$ cat src/rtl/sample_packer_3p_pkg.sv
// Shared FIR constants: sample width, parallelism factor and phase encoding
// used by the 3-parallel unfolded FIR and its input packer.
package sample_packer_3p_pkg;

  localparam int NB  = 7;
  localparam int PAR = 3;

  // Position of the next incoming sample within the current 3-sample group.
  typedef enum logic [1:0] {
    PH0 = 2'd0,
    PH1 = 2'd1,
    PH2 = 2'd2
  } phase_e;

endpackage : sample_packer_3p_pkg

$ cat src/rtl/sample_packer_3p_if.sv
// Serial-in / 3-lane-out bus of the sample packer.
interface sample_packer_3p_if
  import sample_packer_3p_pkg::*;
#(
  parameter int NB_P = NB
);

  logic [NB_P-1:0] DIN;
  logic            VIN;
  logic            FLUSH;
  logic [NB_P-1:0] DOUT_3K;
  logic [NB_P-1:0] DOUT_3K_1;
  logic [NB_P-1:0] DOUT_3K_2;
  logic            VOUT;
  logic            BUSY;

  // Producer side: drives samples, observes groups.
  modport master (
    output DIN, VIN, FLUSH,
    input  DOUT_3K, DOUT_3K_1, DOUT_3K_2, VOUT, BUSY
  );

  // Packer side.
  modport slave (
    input  DIN, VIN, FLUSH,
    output DOUT_3K, DOUT_3K_1, DOUT_3K_2, VOUT, BUSY
  );

endinterface : sample_packer_3p_if

$ cat src/rtl/sample_packer_3p_reg_n.sv
// NB-bit register with load enable and synchronous active-high reset.
module reg_n #(
  parameter int NB = 7
) (
  input  logic          CLK,
  input  logic          RST,
  input  logic          en,
  input  logic [NB-1:0] d,
  output logic [NB-1:0] q
);

  // Load on enable, otherwise hold; reset clears.
  always_ff @(posedge CLK) begin
    if (RST) begin
      q <= {NB{1'b0}};
    end else if (en) begin
      q <= d;
    end else begin
      q <= q;
    end
  end

endmodule : reg_n

$ cat src/rtl/sample_packer_3p.sv
// Packs three consecutive valid serial samples into one parallel group for
// the 3-parallel unfolded FIR. A flush closes a partial group with the
// missing lanes zeroed. Lanes and VOUT are registered: one clock latency.
module sample_packer_3p
  import sample_packer_3p_pkg::*;
#(
  parameter int NB = sample_packer_3p_pkg::NB
) (
  input logic               CLK,
  input logic               RST,
  sample_packer_3p_if.slave bus
);

  phase_e          phase_r;
  phase_e          phase_nxt_s;
  logic [NB-1:0]   hold0_r;
  logic [NB-1:0]   hold1_r;
  logic [NB-1:0]   hold0_nxt_s;
  logic [NB-1:0]   hold1_nxt_s;
  logic            emit_s;
  logic [NB-1:0]   lane_d_s [PAR];
  logic [NB-1:0]   lane_q_s [PAR];
  logic            vout_r;

  // Phase register and hold slots; a reset discards any partial group.
  always_ff @(posedge CLK) begin
    if (RST) begin
      phase_r <= PH0;
      hold0_r <= {NB{1'b0}};
      hold1_r <= {NB{1'b0}};
      vout_r  <= 1'b0;
    end else begin
      phase_r <= phase_nxt_s;
      hold0_r <= hold0_nxt_s;
      hold1_r <= hold1_nxt_s;
      vout_r  <= emit_s;
    end
  end

  // Next phase, slot capture and group emission. A sample arriving with
  // FLUSH is taken first; whatever is then held is emitted zero-padded.
  always_comb begin
    phase_nxt_s = phase_r;
    hold0_nxt_s = hold0_r;
    hold1_nxt_s = hold1_r;
    emit_s      = 1'b0;
    lane_d_s[0] = {NB{1'b0}};
    lane_d_s[1] = {NB{1'b0}};
    lane_d_s[2] = {NB{1'b0}};
    case (phase_r)
      PH0: begin
        if (bus.VIN) begin
          hold0_nxt_s = bus.DIN;
          if (bus.FLUSH) begin
            emit_s      = 1'b1;
            lane_d_s[0] = bus.DIN;
            phase_nxt_s = PH0;
          end else begin
            phase_nxt_s = PH1;
          end
        end else begin
          phase_nxt_s = PH0;
        end
      end
      PH1: begin
        if (bus.VIN) begin
          hold1_nxt_s = bus.DIN;
          if (bus.FLUSH) begin
            emit_s      = 1'b1;
            lane_d_s[0] = hold0_r;
            lane_d_s[1] = bus.DIN;
            phase_nxt_s = PH0;
          end else begin
            phase_nxt_s = PH2;
          end
        end else if (bus.FLUSH) begin
          emit_s      = 1'b1;
          lane_d_s[0] = hold0_r;
          phase_nxt_s = PH0;
        end else begin
          phase_nxt_s = PH1;
        end
      end
      PH2: begin
        if (bus.VIN) begin
          emit_s      = 1'b1;
          lane_d_s[0] = hold0_r;
          lane_d_s[1] = hold1_r;
          lane_d_s[2] = bus.DIN;
          phase_nxt_s = PH0;
        end else if (bus.FLUSH) begin
          emit_s      = 1'b1;
          lane_d_s[0] = hold0_r;
          lane_d_s[1] = hold1_r;
          phase_nxt_s = PH0;
        end else begin
          phase_nxt_s = PH2;
        end
      end
      default: begin
        phase_nxt_s = PH0;
      end
    endcase
  end

  // One enabled register per output lane.
  for (genvar g = 0; g < PAR; g++) begin : g_lane
    reg_n #(.NB(NB)) u_lane (
      .CLK (CLK),
      .RST (RST),
      .en  (emit_s),
      .d   (lane_d_s[g]),
      .q   (lane_q_s[g])
    );
  end

  assign bus.DOUT_3K   = lane_q_s[0];
  assign bus.DOUT_3K_1 = lane_q_s[1];
  assign bus.DOUT_3K_2 = lane_q_s[2];
  assign bus.VOUT      = vout_r;
  assign bus.BUSY      = (phase_r != PH0);

endmodule : sample_packer_3p

$ cat src/flat_wrapper.sv
// flat-port wrapper written by rule: the top's interface ports become plain ports
module sample_packer_3p_flat import sample_packer_3p_pkg::*;
#(
  parameter int NB = sample_packer_3p_pkg::NB
)
  (CLK, RST, bus_DIN, bus_VIN, bus_FLUSH, bus_DOUT_3K, bus_DOUT_3K_1, bus_DOUT_3K_2, bus_VOUT, bus_BUSY);
  sample_packer_3p_if bus_i ();
  input logic CLK;
  input logic RST;
  input wire logic [$bits(bus_i.DIN)-1:0] bus_DIN;
  input wire logic [$bits(bus_i.VIN)-1:0] bus_VIN;
  input wire logic [$bits(bus_i.FLUSH)-1:0] bus_FLUSH;
  output wire logic [$bits(bus_i.DOUT_3K)-1:0] bus_DOUT_3K;
  output wire logic [$bits(bus_i.DOUT_3K_1)-1:0] bus_DOUT_3K_1;
  output wire logic [$bits(bus_i.DOUT_3K_2)-1:0] bus_DOUT_3K_2;
  output wire logic [$bits(bus_i.VOUT)-1:0] bus_VOUT;
  output wire logic [$bits(bus_i.BUSY)-1:0] bus_BUSY;
  assign bus_i.DIN = bus_DIN;
  assign bus_i.VIN = bus_VIN;
  assign bus_i.FLUSH = bus_FLUSH;
  assign bus_DOUT_3K = bus_i.DOUT_3K;
  assign bus_DOUT_3K_1 = bus_i.DOUT_3K_1;
  assign bus_DOUT_3K_2 = bus_i.DOUT_3K_2;
  assign bus_VOUT = bus_i.VOUT;
  assign bus_BUSY = bus_i.BUSY;
  sample_packer_3p #(.NB(NB)) u_core (.CLK(CLK), .RST(RST), .bus(bus_i));
endmodule
$ cat config.mk
export PLATFORM = asap7
export DESIGN_NAME = sample_packer_3p_flat
export DESIGN_NICKNAME = d
export VERILOG_FILES = /design/src/rtl/sample_packer_3p_pkg.sv /design/src/rtl/sample_packer_3p_if.sv /design/src/rtl/sample_packer_3p_reg_n.sv /design/src/rtl/sample_packer_3p.sv /design/src/flat_wrapper.sv
export SDC_FILE = /design/constraint.sdc
export NUM_CORES = 1
export LEC_CHECK = 0
export ABC_AREA = 1
export BUFFER_PORTS_ARGS = -buffer_cell BUFx2_ASAP7_75t_R
export CORE_UTILIZATION = 50
export CORNER = BC
export CTS_BUF_LIST = BUFx16f_ASAP7_75t_R
export CTS_CLUSTER_DIAMETER = 30
export DETAILED_ROUTE_END_ITERATION = 8
export PLACE_DENSITY_LB_ADDON = 0.08
export SYNTH_ARGS = -nofsm -noshare
export SYNTH_HDL_FRONTEND = slang
export SYNTH_SLANG_ARGS = --single-unit
$ cat constraint.sdc
# times in ps, capacitances in fF
create_clock -name CLK -period 170 [get_ports CLK]
set_input_delay 51 -clock CLK [delete_from_list [all_inputs] [get_ports CLK]]
set_output_delay 51 -clock CLK [all_outputs]
set_load 2 [all_outputs]
==> results of run 1 <==
## metal layers
layer,GRT usage [%],up-vias,part of all wire [%]
M7,0,-,0
M6,0,0,0
M5,1.95,0,2.9
M4,2.25,20,5.1
M3,13.7,65,49
M2,16.2,1075,43
M1,-,839,-
## cells in the final DEF (no fill, tap or decap), drive strengths merged
cell    netlist  routed
INV          42      45
NOR2         20      20
OA21          5       5
AOI21        32      32
AO21          1       1
NOR3          5       5
DFFHQN       38      38
AND2          7       7
OR4           2       2
BUF          14      72
NAND2        24      24
OA211         5       5
AOI22         7       7
AOI211        6       6
NAND3        22      22
## cells in the mapped netlist
| cell type | number |
|---|---|
| INVx1 | 39 |
| DFFHQNx1 | 38 |
| AOI21x1 | 32 |
| NAND3x2 | 20 |
| NAND2x1 | 19 |
| NOR2x1 | 14 |
| AND2x2 | 7 |
| AOI22x1 | 7 |
| AOI211x1 | 6 |
| NOR2x2 | 6 |
| NAND2x2 | 5 |
| NOR3x1 | 5 |
| OA211x2 | 5 |
| OA21x2 | 5 |
| BUFx12f | 4 |
| BUFx2 | 4 |
| BUFx3 | 2 |
| BUFx6f | 2 |
| NAND3x1 | 2 |
| OR4x1 | 2 |
| AO21x1 | 1 |
| BUFx10 | 1 |
| BUFx4f | 1 |
| INVx3 | 1 |
| INVx5 | 1 |
| INVx8 | 1 |
## area by class of cell
cell class                      count  area, µm²  area share, %
Clock buffer                        5       1.60           3.80
Inverter                           42       2.06           4.88
Sequential cell                    38       11.1           26.3
Timing Repair Buffer               67       6.15           14.6
Clock inverter                      3      0.160          0.380
Multi-Input combinational cell    136       19.4           45.9
Tap cell                           60       1.75           4.15
## per-stage QoR
step,setup WS [ps],TNS (ps),total power (µW),hold WS (ps),cell area [µm²]
2_1_floorplan,-3.05,-53.8,494,39.0,34.6
3_3_place_gp,-5.80,-45.4,526,40.2,39.6
3_5_place_dp,-6.72,-61.4,527,40.0,39.6
4_1_cts,-1.29,-1.29,940,38.7,41.9
5_1_grt,-2.87,-23.6,957,38.7,42.2
6_report,0.709,0,937,39.2,42.2
## flip-flops by register name, indices dropped and copies added (netlist names)
signal                  cells
u_core.g_lane.u_lane.q     21
u_core.hold0_r              7
u_core.hold1_r              7
u_core.phase_r              2
u_core.bus.VOUT             1
## worst min path at each step
stage	slack (ps)	endpoint	cells past startpoint
5_1_grt	39	u_core.hold0_r[3]	2
2_1_floorplan	39	u_core.hold1_r[1]	1
6_report	39	u_core.hold1_r[1]	3
3_5_place_dp	40	u_core.hold1_r[5]	1
4_1_cts	39	u_core.hold1_r[1]	3
3_3_place_gp	40	u_core.hold1_r[3]	1
## what timing repair did
item                                    CTS  global route
endpoints found under the setup margin    3            23
setup buffers                             5             3
gates resized for setup                   2             4
hold buffers                              0             0
pin swaps                                 0             7
## kinds of logic after synthesis
group | after synthesis
AND/OR/NAND/NOR | 80
buffers and inverters | 56
AO/OA/AOI/OAI | 56
flip-flops | 38
## where the power goes
| group | switching (µW) | internal, µW |
|---|---|---|
| combinational | 93.7 | 62.5 |
| sequential | 7.07 | 358 |
| clock | 143 | 273 |
## critical path: stages (launching register included)
cell	delay [ps]
DFFHQNx1	37
BUFx3	18
NAND2x2	14
BUFx3	17
==> results.md, run 1 <==
- P_leak: 0.0289 µW
- Gr usage total: 7.01%
- CP Class: flop to output port
- Vias per inst: 5.70
- CP Data Arrival Time: 118 ps
- Fin crit share: 99.6%
- Post-Place Cells: 337
- Critical Path Source Type: flop
- Routability cong.: 0.528
- TritonCTS clock tree: done
- Fmax: 5910 MHz
- Via Count: 1999
- Final #Nets: 301
- Ys Warns: 1
- Worst-Skew Late Latency: 31 ps
- Post-Synthesis Cells: 230
- Die width: 10.3 µm
- Peak VDD IR: 8.28 mV
- Unique masters post-synth: 26
- WL M3: 271 µm
- Critical R2R Launch: u_core.phase_r[1]
- CTS buffer count: 5
- Finished Layout Cells: 351
- Worst hold start: bus_DIN[1]
- Worst Tran Pin Value: 64.6 ps
- Worst endpoint required time: 119 ps
- Ranking of synthesized cells by area: DFFHQNx1 (32%), NAND3x2 (17%), AOI21x1 (11%)
- WL final: 554 µm
- R2R cell count: 9
- Clk sink count: 38
- Crit end category: output port
- Largest area contributor in the netlist: DFFHQNx1
- Post-synthesis xor/xnor area fraction: 0%
- Starting DRC count in detailed routing: 19
- Reg clk slew, reported paths: 9 ps
- Synthesis-to-layout area growth: 22.3%
- Compound-Gate Fraction of Synth Area: 20.3%
- I/O Buffers: 33
- Worst-path maximum fanout: 3
- Starting Density: 51.5%
- Clk buf depth: 2
- Drt pass-1 iters: 2
- Flops & latches, synth: 38
- Remaining DRCs: 0
- Die footprint: 106 µm²
- Hold Violations, Final: 0
- Slew Viols, Final: 0
- Cell Area, Synth: 34.5 µm²
- Top cell type's share of synthesized area: 32.1%
- Row count: 30
- DP Wirelength: 442 µm
- M4 wire len: 28 µm
- Power per cell area: 22200 nW/µm²
- First-pass GRT wire length: 954 µm
- Final core utilization: 63.0%
- Max-slew headroom: 79.8%
- Avg Cell Area, Syn: 0.150 µm²
- FF-to-FF setup slack: 4 ps
- Fin Clk Skew: 2.33 ps
- Diode count: 0
- Min-delay worst type: input pin to flop
- Wl on M2: 237 µm
- Filler cell count: 376
- Main combinational cell family by area after synthesis: simple AND/OR/NAND/NOR gates
- Clock Tree Root: BUFx16f
- Synthesized Nets: 241
- Routed Antenna Nets: 0
- Crit path to: bus_BUSY
- Die height: 10.3 µm
- Core Footprint: 66.9 µm²
- Outcome: complete, no violations
- RSZ-0062 raised after global routing: yes
- Largest net degree at the start of global routing: 21
- Post-synthesis sequential area ratio: 32.1%
- Max-cap violations: 0
- Crit path launch: u_core.phase_r[0]
- I/O pin cnt: 34
- Capture point of the worst reg-to-reg path: u_core.g_lane[0].u_lane.q[6]
- H-tree depth: 2
- Adder-Cell Fraction of Synth Area: 0%
- Share of cells above drive strength 1: 43.3%
- Grt ovf: 0
- Vias in the first global route: 2043
- WL per Instance: 1.58 µm
- Simple-Gate Fraction of Synth Area: 35.6%
- Setup violators final: 0
- Min Clock Period, post-route: 169 ps
(Power assumes the default switching activity.)
==> run 2, diff against run 1 <==
- clock period: 170 -> 167 ps (I/O delays scaled with it)
==> results.md, run 2 (synthesis gave the netlist of run 1 again) <==
- Clk buf depth: 2 (unchanged)
- CP cell instances: BUFx6f, NAND2x2, BUFx3
- Hold Violations, Final: 0 (unchanged)
- Largest net degree at the start of global routing: 21 (unchanged)
- Critical R2R Launch: u_core.phase_r[1]
- Grt ovf: 0 (unchanged)
- RSZ-0062 raised after global routing: yes
- DP Wirelength: 443 µm (+0.20%)
- Synthesis-to-layout area growth: 22.8%
- Die height: 10.3 µm (unchanged)
- Diode count: 0 (unchanged)
- Routability cong.: 0.520 (-1.6%)
- Peak VDD IR: 8.79 mV (+6.1%)
- I/O Buffers: 33 (unchanged)
- Vias in the first global route: 1972 (-3.5%)
- Fmax: 5980 MHz
- Fin Clk Skew: 1.51 ps (-0.826 ps)
- Starting DRC count in detailed routing: 30 (+11)
- I/O pin cnt: 34 (unchanged)
- Worst hold path depth: 3 (unchanged)
- Most frequent cells in the layout: INVx1 (41), DFFHQNx1 (38), AOI21x1 (32), BUFx2 (32), BUFx3 (25)
- FF-to-FF setup slack: 0.9 ps (-3 ps)
- Buf+Inv Stages, Crit Path: 2 (unchanged)
- Remaining DRCs: 0 (unchanged)
- Top Registers: u_core.g_lane.u_lane.q x21, u_core.hold0_r x7, u_core.hold1_r x7
- Outcome: complete, but fails checks
- Routed Antenna Nets: 0 (unchanged)
- H-tree depth: 2 (unchanged)
- PnR worst setup slack: -0.264 ps (-0.973 ps)
- Slowest-stage cell, CP: DFFHQNx1
- Final #Nets: 302 (+0.33%)
- Number of flip-flops in the largest register: 21 (unchanged)
- Max-slew headroom: 76.9% (-2.9 points)
- Worst hold start: bus_DIN[1]
- Power per cell area: 22500 nW/µm² (+1.4%)
- TNS Setup: -0.264 ps (-0.264 ps)
- Clock Tree Root: BUFx16f
- Slew Viols, Final: 0 (unchanged)
- R2R cell count: 9 (unchanged)
- Setup violators final: 1 (+1)
- Row count: 30 (unchanged)
- CP Class: flop to output port
- Die width: 10.3 µm (unchanged)
- Commonest non-fill, non-tap cell in the layout: INVx1
- Hold Path End: u_core.hold1_r[1]
- Min-delay worst type: input pin to flop
- Hold slack: 38.3 ps (-0.885 ps)
- Critical Path Source Type: flop
- Min Clock Period, post-route: 167 ps
- Core Footprint: 66.9 µm² (unchanged)
- Die footprint: 106 µm² (unchanged)
- TritonCTS clock tree: done
- CP Data Arrival Time: 117 ps (about the same)
- Biggest register: u_core.g_lane.u_lane.q
- Failing checks: negative setup slack
- Drt pass-1 iters: 2 (unchanged)
- WL final: 551 µm (-0.54%)
- First-pass GRT wire length: 925 µm (-3.0%)
- Worst endpoint required time: 117 ps (-2 ps)
- Fin crit share: 100%
- P_leak: 0.0291 µW (+0.66%)
- Delay-heaviest family, CP: flip-flops
- Worst Tran Pin Value: 74.1 ps (+9.40 ps)
- Worst-Skew Late Latency: 31 ps (about the same)
- Max-cap violations: 0 (unchanged)
- CTS buffer count: 5 (unchanged)
- WL per Instance: 1.57 µm (-0.82%)
- Gr usage total: 6.86% (-0.15 points)
- Reg clk slew, reported paths: 8 ps (about the same)
- Crit end category: output port
- Capture point of the worst reg-to-reg path: u_core.g_lane[0].u_lane.q[2]
- Starting Density: 51.5% (unchanged)
- Vias per inst: 5.73 (+0.66%)
- Via Count: 2018 (+0.95%)
- Worst-path maximum fanout: 3 (unchanged)
- Slowest stage delay, CP: 39 ps (+2 ps)
- Clk sink count: 38 (unchanged)
- Share of cells above drive strength 1: 43.5% (+0.19 points)
-- run 2: cell types whose count changed in the layout (fill, tap and decap cells not counted), sizes merged --
cell / change
BUF: +1
-- run 2: area by class of cell --
type | instances | area [µm²]
Fill cell | 378 | 24.6
Sequential cell | 38 | 11.1
Multi-Input combinational cell | 136 | 19.4
Timing Repair Buffer | 68 | 6.33
Clock buffer | 5 | 1.60
Tap cell | 60 | 1.75
Inverter | 42 | 2.06
Clock inverter | 3 | 0.160
-- run 2: worst min-delay path, cell delays in order --
cell and delay, ps:
BUFx2 13, NOR2x1 9, AOI211x1 7
-- run 2: worst max path at each step --
stage / start / end / slack, ps / cells after the start
after global placement: bus_VIN / u_core.g_lane[0].u_lane.q[2] / -8 / 7
after floorplan: bus_FLUSH / u_core.g_lane[0].u_lane.q[0] / -5 / 7
after detailed placement: bus_VIN / u_core.g_lane[0].u_lane.q[2] / -8 / 7
after CTS: u_core.phase_r[0] / bus_BUSY / -5 / 3
after global routing: u_core.phase_r[0] / u_core.g_lane[0].u_lane.q[2] / -6 / 8
final: u_core.phase_r[0] / bus_BUSY / -0.3 / 3
-- run 2: power breakdown --
group          leakage (µW)  internal [µW]  total (µW)  switching [µW]
sequential          0.00621            365         372            7.40
clock               0.00171            278         422             144
combinational        0.0212           64.7         160            95.4
-- run 2: layer usage --
layer	global-route usage (%)	share of wire, %	wire (µm)	vias to the layer above
M5	2.10	3.4	19	0
M2	16.0	42	234	1096
M6	0	0	0	0
M4	2.06	5.1	28	21
M1	-	-	-	840
M7	0	0	0	-
M3	13.2	49	268	61
-- run 2: per-stage QoR --
stage                     utilization, %  instances  power, µW  worst slack (ps)  instance area, µm²
after floorplan                        -        230        503             -5.15                34.6
after global placement              59.4        338        537             -7.88                39.8
after detailed placement            59.4        338        537             -8.02                39.8
after CTS                           62.9        350        959             -4.82                42.1
after global routing                63.3        352        977             -6.13                42.3
final                               63.3        352        955            -0.264                42.3
-- run 2: timing repair --
| action | in CTS | in global routing |
|---|---|---|
| hold buffers | 0 | 0 |
| setup endpoints to repair | 3 | 22 |
| setup buffers | 6 | 2 |
| gates resized for setup | 3 | 4 |
| pin swaps | 2 | 4 |
